==> src/rtl/chess_clock_core.sv <==
// Two-player chess clock timekeeping: turn FSM, one-second prescaler and
// per-player MM:SS countdown with out-of-time flags. All outputs are registered.
module chess_clock_core #(
  parameter int CLK_DIV     = 100000000,
  parameter int DEFAULT_MIN = 5
) (
  input  logic       clk,
  input  logic       rst,
  input  logic       start_pause,
  input  logic       btn_p1,
  input  logic       btn_p2,
  input  logic       load,
  input  logic [4:0] init_min,
  output logic [4:0] min1,
  output logic [5:0] seg1,
  output logic [4:0] min2,
  output logic [5:0] seg2,
  output logic       turn,
  output logic       running,
  output logic       flag1,
  output logic       flag2
);

  localparam int PW = (CLK_DIV > 1) ? $clog2(CLK_DIV) : 1;
  localparam logic [PW-1:0] PRESC_MAX = PW'(CLK_DIV - 1);
  localparam logic [4:0]    DEF_MIN   = 5'(DEFAULT_MIN);

  typedef enum logic [2:0] {
    IDLE   = 3'd0,
    RUN_P1 = 3'd1,
    RUN_P2 = 3'd2,
    PAUSE  = 3'd3,
    FLAG1  = 3'd4,
    FLAG2  = 3'd5
  } state_t;

  state_t        state, state_n;
  logic [PW-1:0] presc, presc_n;
  logic [4:0]    min1_n, min2_n, act_min, dec_min, load_min;
  logic [5:0]    seg1_n, seg2_n, act_seg, dec_seg;
  logic          turn_n, running_n, flag1_n, flag2_n;
  logic          in_run, tick, hit_zero;

  // Datapath: decrement of whichever clock belongs to the running player.
  always_comb begin
    in_run   = (state == RUN_P1) || (state == RUN_P2);
    tick     = in_run && (presc == PRESC_MAX);
    act_min  = (state == RUN_P2) ? min2 : min1;
    act_seg  = (state == RUN_P2) ? seg2 : seg1;
    dec_min  = act_min;
    dec_seg  = act_seg;
    if (act_seg != 6'd0) begin
      dec_seg = act_seg - 6'd1;
    end else if (act_min != 5'd0) begin
      dec_min = act_min - 5'd1;
      dec_seg = 6'd59;
    end
    hit_zero = tick && (dec_min == 5'd0) && (dec_seg == 6'd0);
    load_min = (init_min == 5'd0) ? 5'd1 : init_min;
  end

  always_ff @(posedge clk) begin
    if (!rst) begin
      state   <= IDLE;
      presc   <= '0;
      min1    <= DEF_MIN;
      seg1    <= 6'd0;
      min2    <= DEF_MIN;
      seg2    <= 6'd0;
      turn    <= 1'b0;
      running <= 1'b0;
      flag1   <= 1'b0;
      flag2   <= 1'b0;
    end else begin
      state   <= state_n;
      presc   <= presc_n;
      min1    <= min1_n;
      seg1    <= seg1_n;
      min2    <= min2_n;
      seg2    <= seg2_n;
      turn    <= turn_n;
      running <= running_n;
      flag1   <= flag1_n;
      flag2   <= flag2_n;
    end
  end

  // Priority: flag on tick > load > start_pause > active player's button.
  always_comb begin
    state_n = state;
    presc_n = in_run ? (tick ? '0 : presc + PW'(1)) : '0;
    min1_n  = min1;
    seg1_n  = seg1;
    min2_n  = min2;
    seg2_n  = seg2;
    turn_n  = turn;
    flag1_n = flag1;
    flag2_n = flag2;

    // The tick decrement lands on the outgoing player even if a switch follows.
    if (tick) begin
      if (state == RUN_P2) begin
        min2_n = dec_min;
        seg2_n = dec_seg;
      end else begin
        min1_n = dec_min;
        seg1_n = dec_seg;
      end
    end

    if (hit_zero) begin
      presc_n = '0;
      if (state == RUN_P2) begin
        state_n = FLAG2;
        flag2_n = 1'b1;
      end else begin
        state_n = FLAG1;
        flag1_n = 1'b1;
      end
    end else if (load) begin
      state_n = IDLE;
      presc_n = '0;
      min1_n  = load_min;
      seg1_n  = 6'd0;
      min2_n  = load_min;
      seg2_n  = 6'd0;
      turn_n  = 1'b0;
      flag1_n = 1'b0;
      flag2_n = 1'b0;
    end else if (start_pause) begin
      case (state)
        IDLE: begin
          state_n = RUN_P1;
          turn_n  = 1'b0;
          presc_n = '0;
        end
        RUN_P1, RUN_P2: begin
          state_n = PAUSE;
          presc_n = '0;
        end
        PAUSE: begin
          state_n = turn ? RUN_P2 : RUN_P1;
          presc_n = '0;
        end
        default: state_n = state;
      endcase
    end else if ((state == RUN_P1) && btn_p1) begin
      state_n = RUN_P2;
      turn_n  = 1'b1;
      presc_n = '0;
    end else if ((state == RUN_P2) && btn_p2) begin
      state_n = RUN_P1;
      turn_n  = 1'b0;
      presc_n = '0;
    end

    running_n = (state_n == RUN_P1) || (state_n == RUN_P2);
  end

endmodule
==> config.mk <==
export PLATFORM = ihp-sg13g2
export DESIGN_NAME = chess_clock_core
export DESIGN_NICKNAME = d
export VERILOG_FILES = /design/src/rtl/chess_clock_core.sv
export SDC_FILE = /design/constraint.sdc
export NUM_CORES = 1
export LEC_CHECK = 0
export BUFFER_PORTS_ARGS = -buffer_cell sg13g2_buf_4
export CAP_MARGIN = 20
export CORE_MARGIN = 25
export CORE_UTILIZATION = 58
export CTS_CLUSTER_SIZE = 8
export DETAILED_ROUTE_END_ITERATION = 6
export PLACE_DENSITY = 0.8
export SLEW_MARGIN = 20
export SYNTH_ARGS = -nofsm -noshare
export SYNTH_HDL_FRONTEND = slang
export SYNTH_SLANG_ARGS = --single-unit
==> constraint.sdc <==
create_clock -name clk -period 3.9 [get_ports clk]
set_input_delay 0.195 -clock clk [delete_from_list [all_inputs] [get_ports clk]]
set_output_delay 0.195 -clock clk [all_outputs]
set_load 0.01 [all_outputs]
Word-level counts from Yosys, hierarchy flattened
Index checks and enable logic that the tools add are counted.
{"block": "totals", "inputBits": 11, "reg_bits": 56, "wordCells": 92}
{"block": "classes", "n_addsub": 3, "n_bitwise": 2, "eq_ne": 9, "n_reduce_logical": 21, "muxes": 47}
{"cell": "$mux W27", "n": 6}
{"cell": "$mux W6", "n": 11}
{"cell": "$mux W5", "n": 12}
{"cell": "$add A27 B1 Y27 const B", "n": 1}
{"cell": "$eq A27 B27 Y1 const B", "n": 1}
{"cell": "$mux W3", "n": 5}
{"cell": "$mux W1", "n": 11}
{"cell": "$logic_not A5 Y1", "n": 2}
{"cell": "$eq A3 B2 Y1 const B", "n": 3}
{"cell": "$pmux W3 S3", "n": 1}
{"cell": "$eq A3 B1 Y1 const B", "n": 2}
{"cell": "$logic_not A6 Y1", "n": 1}
{"cell": "$reduce_bool A6 Y1", "n": 1}
{"cell": "$sub A6 B1 Y6 const B", "n": 1}
{"cell": "$logic_and A1 B1 Y1", "n": 5}
{"cell": "$reduce_bool A5 Y1", "n": 1}
{"cell": "$sub A5 B1 Y5 const B", "n": 1}
{"cell": "$reduce_and A2 Y1", "n": 2}
{"cell": "$reduce_bool A4 Y1", "n": 1}
{"cell": "$reduce_or A4 Y1", "n": 1}
{"cell": "$logic_not A3 Y1", "n": 1}
{"cell": "$ne A3 B1 Y1 const B", "n": 1}
{"cell": "$reduce_and A3 Y1", "n": 1}
{"cell": "$reduce_or A3 Y1", "n": 1}
{"cell": "other kinds (7)", "n": 9}

Logic depth before layout (Yosys ltp)
Gate-level depths: netlist of the first run.
{"block": "logic_depth", "ltp_word": 11, "depth_mapped": 11, "ltp_nobuf": 7}

Least setup slack after synthesis of the first run
No wires, ideal clock.
{"block": "synth_path", "kind": "register to register", "start": "reg presc[0]", "end": "reg presc[24]", "slack_ns": 2.317, "required_time_ns": 3.780, "path_buffers": 0, "stages_incl_launch_ff": 8, "arrival_ns": 1.463, "setup_ns": 0.120, "cell_sequence": "dfrbpq_1 -> nand4_1 -> nor4_2 -> nand4_1 -> nor4_2 -> nand3_1 -> xor2_1 -> nor2_2"}
{"block": "synth_via", "elab_chain_len": 7, "word_cells_on_any_way": 12, "classes_between": "1 x add/sub; 1 x eq/ne; 6 x mux; 4 x reduce/logical"}
{"element": "start: declaration", "line_no": "38", "rtl": "logic [PW-1:0] presc, presc_n;"}
{"element": "start signal: assignment", "line_no": "76", "rtl": "presc <= presc_n;"}
{"element": "parallel branches: the longest is 7 deep, another holds $add A27 B1 Y27"}
Several ways; the timed one is not identified.
A chain may end at the register's enable or synchronous reset.

Worst setup path after layout of the first run
{"block": "layout_path", "start": "reg state[1]", "end": "reg seg2[0]"}
{"block": "layout_via", "elab_chain_len": 9, "word_cells_on_any_way": 22, "classes_between": "2 x add/sub; 2 x eq/ne; 10 x mux; 8 x reduce/logical"}
{"element": "start: declaration", "line_no": "37", "rtl": "state_t state, state_n;"}
{"element": "start signal: assignment", "line_no": "75", "rtl": "state <= state_n;"}
{"element": "$eq A3 B2 Y1"}
{"element": "$mux W5", "line_no": "48", "rtl": "act_min = (state == RUN_P2) ? min2 : min1;"}
{"element": "$sub A5 B1 Y5 or $reduce_bool A5 Y1 (tied branches)", "line_no": "55, 54"}
{"element": "$mux W5 or $mux W6 (tied branches)", "line_no": "54", "rtl": "end else if (act_min != 5'd0) begin"}
{"element": "$mux W5 or $mux W6 (tied branches)", "line_no": "52", "rtl": "if (act_seg != 6'd0) begin"}
{"element": "$logic_not A5 Y1 or $mux W6 (tied branches)", "line_no": "58, 102"}
{"element": "$logic_and A1 B1 Y1 or $mux W6 (tied branches)", "line_no": "58, 101"}
{"element": "$logic_and A1 B1 Y1 or $mux W6 (tied branches)", "line_no": "58, 120"}
{"element": "$mux W6 (*)", "line_no": "111", "rtl": "if (hit_zero) begin"}
{"element": "end signal: assignment", "line_no": "80", "rtl": "seg2 <= seg2_n;"}
{"element": "end: declaration", "line_no": "17", "rtl": "output logic [5:0] seg2,"}
Every way passes the cells marked *; elsewhere a longest branch is shown, timed or not.

==> reports/results.txt, run 1 <==
The number of DRC markers after the initial detailed-route iteration is 221. The part of the cycle the worst path needs was 58.50%. Beginning of the worst hold path: rst. Cells with a size suffix above 1 make up 11.00% of the layout.

The number of well-tap cells placed is 0. The post-detailed-route count of antenna-violating nets came out at 0. The mapped netlist covers 0.006325 mm^2. TritonCTS built the clock tree. Post-route DRC violation count: 0. For this configuration, the core starts out at a cell density of 59.77%. The family with the most delay on the worst path was simple AND/OR/NAND/NOR gates. Once layout is done, the placed cells without fillers occupy 0.007238 mm^2. In this run the power density over the cells is 144.5 mW/mm^2. From synthesis to final layout, the design area changed by 14.43%.

For the worst-skew pair, the clock arrives at the later sink with an insertion delay of 0.24 ns. On the worst path, the slowest cell contributes a delay of 0.26 ns. The placer congestion estimate was 0.5276. The via count of the first global-routing pass is 3225, and the number of antenna violations at the first check in global routing is 0. Among all flip-flop cells after synthesis, the most frequent one is sg13g2_dfrbpq_1.

The core area was 0.01058 mm^2. At the worst endpoint, the arrival time is 2.38 ns. In the detailed route, the total length drawn on Metal4 is 566 um. For the final max-slew violation count, the log shows 0.

The tools report the max-fanout violation count as 0. The mean cell area of the mapped netlist is 14.92 um^2, and the total routed wire length on the Metal2 layer is 6279 um. The signal on the critical path passes through nor2b_1 -> nand2_1 -> buf_1 -> buf_1 -> nor4_1 -> nor4_1 -> nor4_1 -> o21ai_1 -> buf_1 -> buf_1 -> a21oi_1. The HPWL after detailed placement is 10090 um.

The first detailed-routing pass ran for 4 iterations. The launch point of the worst path was state[1]. In this run, synthesis produced a sequential element count of 56.

The worst setup path is captured at a register. The tools report the number of buffers inserted by hold repair at cts as 0. For the clock net sink count, the log shows 56. By startpoint and endpoint, the worst setup path is classified as register to register.

Setup violations remaining at the end of the flow were counted as 0. The die span in x is 154.4 um, and the number of buffers inserted by post-CTS setup repair is 0. For the filler-free cell count of the finished design, the log shows 509. The count of endpoints failing hold in the final timing report is 0, and the clock transition at the registers of the reported paths is 0.06 ns. The leakage power of the design is 237.1 nW, and the total routing usage reported by global routing is 7.407%. The count of port buffers added during placement was 36; the first-pass GRT wire length was 20550 um.

The number of placed instances, taps included, is 500. The logs give 0 ns for the setup total negative slack and 5564 um for the wire length on Metal3. The logs give 37 for the number of top-level pins and 43.38% for the post-synthesis sequential area ratio.

The tools report the quantity of gates resized following cts as 0. On the critical path, the stage with the largest delay is an instance of sg13g2_dfrbpq_1. The count of max-cap constraint violations was 0; the wire length per cell was 24.38 um. Setup repair after global routing left no endpoint under its margin. The worst-case clock buffer depth was 2; the die span in y was 154.4 um.

The number of clock buffers added by TritonCTS is 9. The cell count after synthesis is 424. Cell type with the highest occurrence count on the critical path: sg13g2_buf_1. The relative slew slack is 86.33%, and the number of vias per cell is 6.163.

The worst register-to-register path begins at state[1]. The tools report the cell at the root of the clock tree as sg13g2_buf_4. The total buffers and inverters traversed by the critical path was 4; the actual transition at the worst max-transition pin was 0.3428 ns.

The total number of nets in the final design is 522. For this block, the via count after detailed routing is 3137. Based on the critical path, the design can be clocked at up to 438.3 MHz.

The repair_antennas step left the layout with diodes totalling 0. Row generation in the floorplan step produced 27 rows. Entering global routing, the biggest net connects 9 pins. Type of the tightest min-delay check: input port to register.

The number of different library cells used by synthesis comes to 34. The placed instances occupy a cell area of 0.007107 mm^2. The worst vdd rail ir drop is 0.001388 V. For this block, the routed nets add up to 12410 um of wire. For the area enclosed by the die boundary, the log shows 0.02385 mm^2. The clock arrives with 0.01228 ns of skew. After global routing the overflow that remains totals 0. Critical path startpoint category: a register. The flow ran to the end, and the final reports show no timing, DRC or antenna violations. The level count of the clock H-tree was 3; the maximum fanout count along the critical path was 8. The warning count from the yosys run was 1; the clock period minus final worst setup slack was 2.281 ns.

Data on the critical path is required at its endpoint by 4.00 ns.
## worst reg2reg max path, stage by stage, from the launching register on
cell	delay [ns]
sg13g2_dfrbpq_1	0.26
sg13g2_nor2b_1	0.21
sg13g2_nand2_1	0.15
sg13g2_buf_1	0.17
sg13g2_buf_1	0.18
sg13g2_nor4_1	0.16
sg13g2_nor4_1	0.12
sg13g2_nor4_1	0.25
sg13g2_o21ai_1	0.25
sg13g2_buf_1	0.17
sg13g2_buf_1	0.15
sg13g2_a21oi_1	0.09
## state kept, by name, summed over array words and instances (netlist names)
signal	count
min2	5
seg2	6
state	3
running	1
min1	5
seg1	6
flag1	1
presc	27
turn	1
flag2	1
## routing by layer
layer	GRT usage [%]	vias up	part of all wire, %
Metal1	-	1620	-
Metal2	18.34	1410	51
Metal3	11.69	107	45
Metal4	0.4020	0	4.6
Metal5	0	-	0
## worst paths after layout
path | end | slack (ns) | cells past startpoint
worst min register to register | flag2 | 0.31 | 2
worst max register to register | seg2[0] | 1.62 | 11
worst max-delay path | seg2[0] | 1.62 | 11
worst min-delay path | state[0] | 0.14 | 3
## through the flow
stage / total power [mW] / utilization, % / hold slack (ns) / setup slack, ns
after floorplan: 0.8284 / - / 0.2819 / 2.317
after global placement: 0.8508 / 67.16 / 0.2946 / 1.796
after detailed placement: 0.8518 / 67.16 / 0.3013 / 1.712
after CTS: 1.050 / 68.40 / 0.1328 / 1.689
after global routing: 1.075 / 68.40 / 0.1353 / 1.419
final: 1.046 / 68.40 / 0.1441 / 1.619
## power by group
group          internal, mW  total, mW  switching, mW
Combinational        0.0239     0.0575         0.0335
Sequential            0.778      0.785        0.00708
Clock                0.0853      0.203          0.118
## final cells by class
class                   instances  area [um^2]
clock buffers                   9        130.6
fillers                       544         3344
inverters                      15        81.65
multi-input cells             323         3251
flip-flops and latches         56         2743
tie cells                      56        406.4
repair buffers                 50        624.2
## kinds of logic after synthesis
kind of cell | count (synthesis) | share of synthesized area (%)
other | 1 | 0.1147
DFF | 56 | 43.38
buffers and inverters | 44 | 5.106
muxes | 11 | 3.156
xor gates and xnor gates | 27 | 6.196
AOI/OAI and AO/OA | 65 | 10.04
and+or+nand+nor | 220 | 32.01
## synthesized netlist by cell type, types with 13 or more instances
cell              n  share of area, %
sg13g2_nor2_1    48               5.5
sg13g2_a21oi_1   27               3.9
sg13g2_nand2_1   41               4.7
sg13g2_o21ai_1   24               3.4
sg13g2_nand4_1   14               2.4
sg13g2_nor4_1    17               2.9
sg13g2_nor3_1    13               1.9
sg13g2_nand2b_1  15               2.2
sg13g2_dfrbpq_1  56                43
sg13g2_inv_1     15               1.3
sg13g2_nand3_1   18               2.6
sg13g2_buf_1     18               2.1
sg13g2_xor2_1    17               3.9
## layout by cell type, fill, tap and decap left out, types with 11 or more instances in the layout
master	count
sg13g2_nand3_1	18
sg13g2_xor2_1	17
sg13g2_nand4_1	14
sg13g2_and2_1	11
sg13g2_nand2b_1	15
sg13g2_a21oi_1	27
sg13g2_buf_4	45
sg13g2_buf_1	14
sg13g2_nor2_1	48
sg13g2_dfrbpq_1	56
sg13g2_nand2_1	41
sg13g2_o21ai_1	24
sg13g2_nor4_1	17
sg13g2_mux2_1	11
sg13g2_inv_1	15
sg13g2_nor3_1	13
sg13g2_tiehi	56
No activity file was read; power rests on OpenSTA's default activity.
==> run 2, diff against run 1 <==
Clock period 3.9 ns to 2.35 ns, I/O delays scaled along.
==> reports/results.txt, run 2 (same netlist as run 1, synthesis figures left out) <==
The flow ran to the end, and the final reports show no timing, DRC or antenna violations. For the clock net sink count, the log shows 56 (unchanged). For the placed cell count, the log shows 502 (+0.40%). The final setup violation count was 0 (unchanged); the part of the cycle the worst path needs was 89.69% (+31 points). The core area came out at 0.01058 mm^2 (unchanged). In the final layout, the registers with the most flip-flops are presc: 27 flops, seg1: 6 flops, seg2: 6 flops. Clock tree synthesis selected as its root buffer the cell sg13g2_buf_4.

The placer congestion estimate was 0.4966 (-5.9%). The tightest min-delay check is of the input port to register type. STA classifies the critical path endpoint as a register.

The tools report the final worst clock skew as 0.007981 ns (-0.004302 ns). The via count of the first global-routing pass came out at 3142 (-2.6%). The actual transition at the worst max-transition pin is 0.3848 ns (+0.04193 ns). The logs give 0 (unchanged) for the post-route DRC violation count and 0.02385 mm^2 (unchanged) for the area enclosed by the die boundary. The antenna diode count is 0 (unchanged). The tools report the data arrival at the endpoint of the critical path as 2.21 ns (-0.17 ns). The number of flip-flops under the largest register name was 27 (unchanged). The tools report the via count as 3104 (-1.1%). The tools report the overall power after layout as 1.732 mW (+66%). The clock period minus final worst setup slack came out at 2.108 ns (-0.1736 ns). TritonCTS built the clock tree. The tools report the number of antenna violations at the first check in global routing as 0 (unchanged). The top cell types in the final layout, fill and taps aside, are sg13g2_dfrbpq_1 (56), sg13g2_tiehi (56), sg13g2_nor2_1 (48), sg13g2_buf_4 (45), sg13g2_nand2_1 (41).

Number of vias per cell: 6.074 (-1.4%). Peak per-stage delay on the critical path: 0.26 ns (about the same). For the count of endpoints failing hold in the final timing report, the log shows 0 (unchanged).

The total clock buffers created by CTS was 9 (unchanged). The register with the most flip-flops in the final layout is presc. The number of buffers inserted by hold repair at cts was 0 (unchanged); the count of port buffers added during placement was 36 (unchanged). For the worst-case clock buffer depth, the log shows 2 (unchanged).

The number of cell rows was 27 (unchanged); the overflow left after global routing was 0 (unchanged). The slowest stage of the critical path belongs to the cell sg13g2_dfrbpq_1. The number of well-tap cells placed was 0 (unchanged). The logs give 19670 um (-4.3%) for the first-pass GRT wire length and 9709 um (-3.8%) for the half-perimeter wire length of the detailed placement result.

Pre-CTS setup slack: 0.3130 ns (-1.399 ns). The tools report the filler cell count as 545 (+0.18%). The filler-free cell count of the finished design was 511 (+0.39%). Traced cell by cell, the critical path runs through nor2b_1 -> nand2_1 -> buf_1 -> a221oi_1 -> o21ai_1 -> nor4_1 -> o21ai_1 -> buf_1 -> a21oi_1.

The total area of multi-input combinational cells came out at 0.003251 mm^2 (unchanged). The logs give 236.2 nW (-0.40%) for the leakage power of the design and 84.65% (-1.7 points) for the relative slew slack. The tools report the number of DRC markers after the initial detailed-route iteration as 196 (-11%). The total number of nets in the final design is 524 (+0.38%), and the worst vdd rail ir drop is 0.002643 V (+90%). The tools report the final max-slew violation count as 0 (unchanged). The fraction of final layout cells sized beyond drive strength 1 was 10.96% (-0.043 points).

The initial cell density of the core is 59.77% (unchanged). Post-detailed-route count of antenna-violating nets: 0 (unchanged). The total routing usage reported by global routing was 7.123% (-0.28 points). The signed area change from the synthesized netlist to the final layout was 14.66%; the power per cell area was 238.8 mW/mm^2 (+65%).

The tools report the number of buffers inserted by post-CTS setup repair as 0 (unchanged). The logs give 3 (unchanged) for the level count of the clock H-tree and 474.4 MHz (+8.2%) for the maximum clock frequency. The wire length per cell came out at 23.67 um (-2.9%).

The logs give 2.45 ns (-1.55 ns) for the data required time at the worst endpoint and 37 (unchanged) for the number of top-level pins. Setup repair after global routing left no endpoint under its margin. The number of detailed-routing iterations run before antenna repair is 4 (unchanged). Critical path class: register to register. The quantity of gates resized following cts is 0 (unchanged). The max-fanout violation count is 0 (unchanged), and the pin count of the biggest net entering global routing is 9 (unchanged).

Die span in x: 154.4 um (unchanged). The die span in y is 154.4 um (unchanged), and the total routed wirelength is 12100 um (-2.5%). The worst setup path is launched from a register. The clock transition at the registers of the reported paths was 0.05 ns (about the same). The maximum fanout count along the critical path was 8 (unchanged); the count of max-cap constraint violations was 0 (unchanged).

The area occupied by registers was 0.002743 mm^2 (unchanged); the post-route core utilization was 68.54% (+0.14 points). Setup total negative slack: 0 ns (unchanged). The logs give 0.2422 ns (-1.376 ns) for the minimum setup slack in the final design and 0.24 ns (about the same) for the insertion delay of the later-clocked pin in the worst-skew pair.
-- run 2: final timing paths --
| check | start | endpoint | slack (ns) | cells after the start |
|---|---|---|---|---|
| hold reg to reg | flag2 | flag2 | 0.31 | 2 |
| setup reg to reg | state[1] | seg1[4] | 0.24 | 9 |
| hold / removal | rst | state[0] | 0.07 | 3 |
| setup / recovery | state[1] | seg1[4] | 0.24 | 9 |
-- run 2: cell type report --
type / count / area share [%]
Sequential cell: 56 / 37.83
Tie cell: 56 / 5.604
Timing Repair Buffer: 52 / 8.807
Clock buffer: 9 / 1.801
Inverter: 15 / 1.126
Multi-Input combinational cell: 323 / 44.83
-- run 2: per-stage QoR --
stage | area, um^2 | hold slack (ns)
4_1_cts | 7252 | 0.05582
3_5_place_dp | 7122 | 0.2926
2_1_floorplan | 6724 | 0.2352
3_3_place_gp | 7122 | 0.2877
6_report | 7252 | 0.06709
5_1_grt | 7252 | 0.05455
-- run 2: per-layer routing --
layer	GRT usage [%]	up-vias	wire, um
Metal4	0	0	323
Metal1	-	1620	-
Metal3	11.41	69	5553
Metal2	17.80	1415	6219
Metal5	0	-	0
-- run 2: report_power, final --
| group | switching, mW | internal [mW] |
|---|---|---|
| clock | 0.193 | 0.141 |
| sequential | 0.0107 | 1.29 |
| combinational | 0.0556 | 0.0398 |
| total | 0.260 | 1.47 |
-- run 2: worst max-delay path, delay by kind of cell (launching register included) --
kind / cells / cell delay (ns)
AOI/OAI and AO/OA: 4 / 0.68
buffers and inverters: 2 / 0.38
and+or+nand+nor: 3 / 0.66
DFF: 1 / 0.26
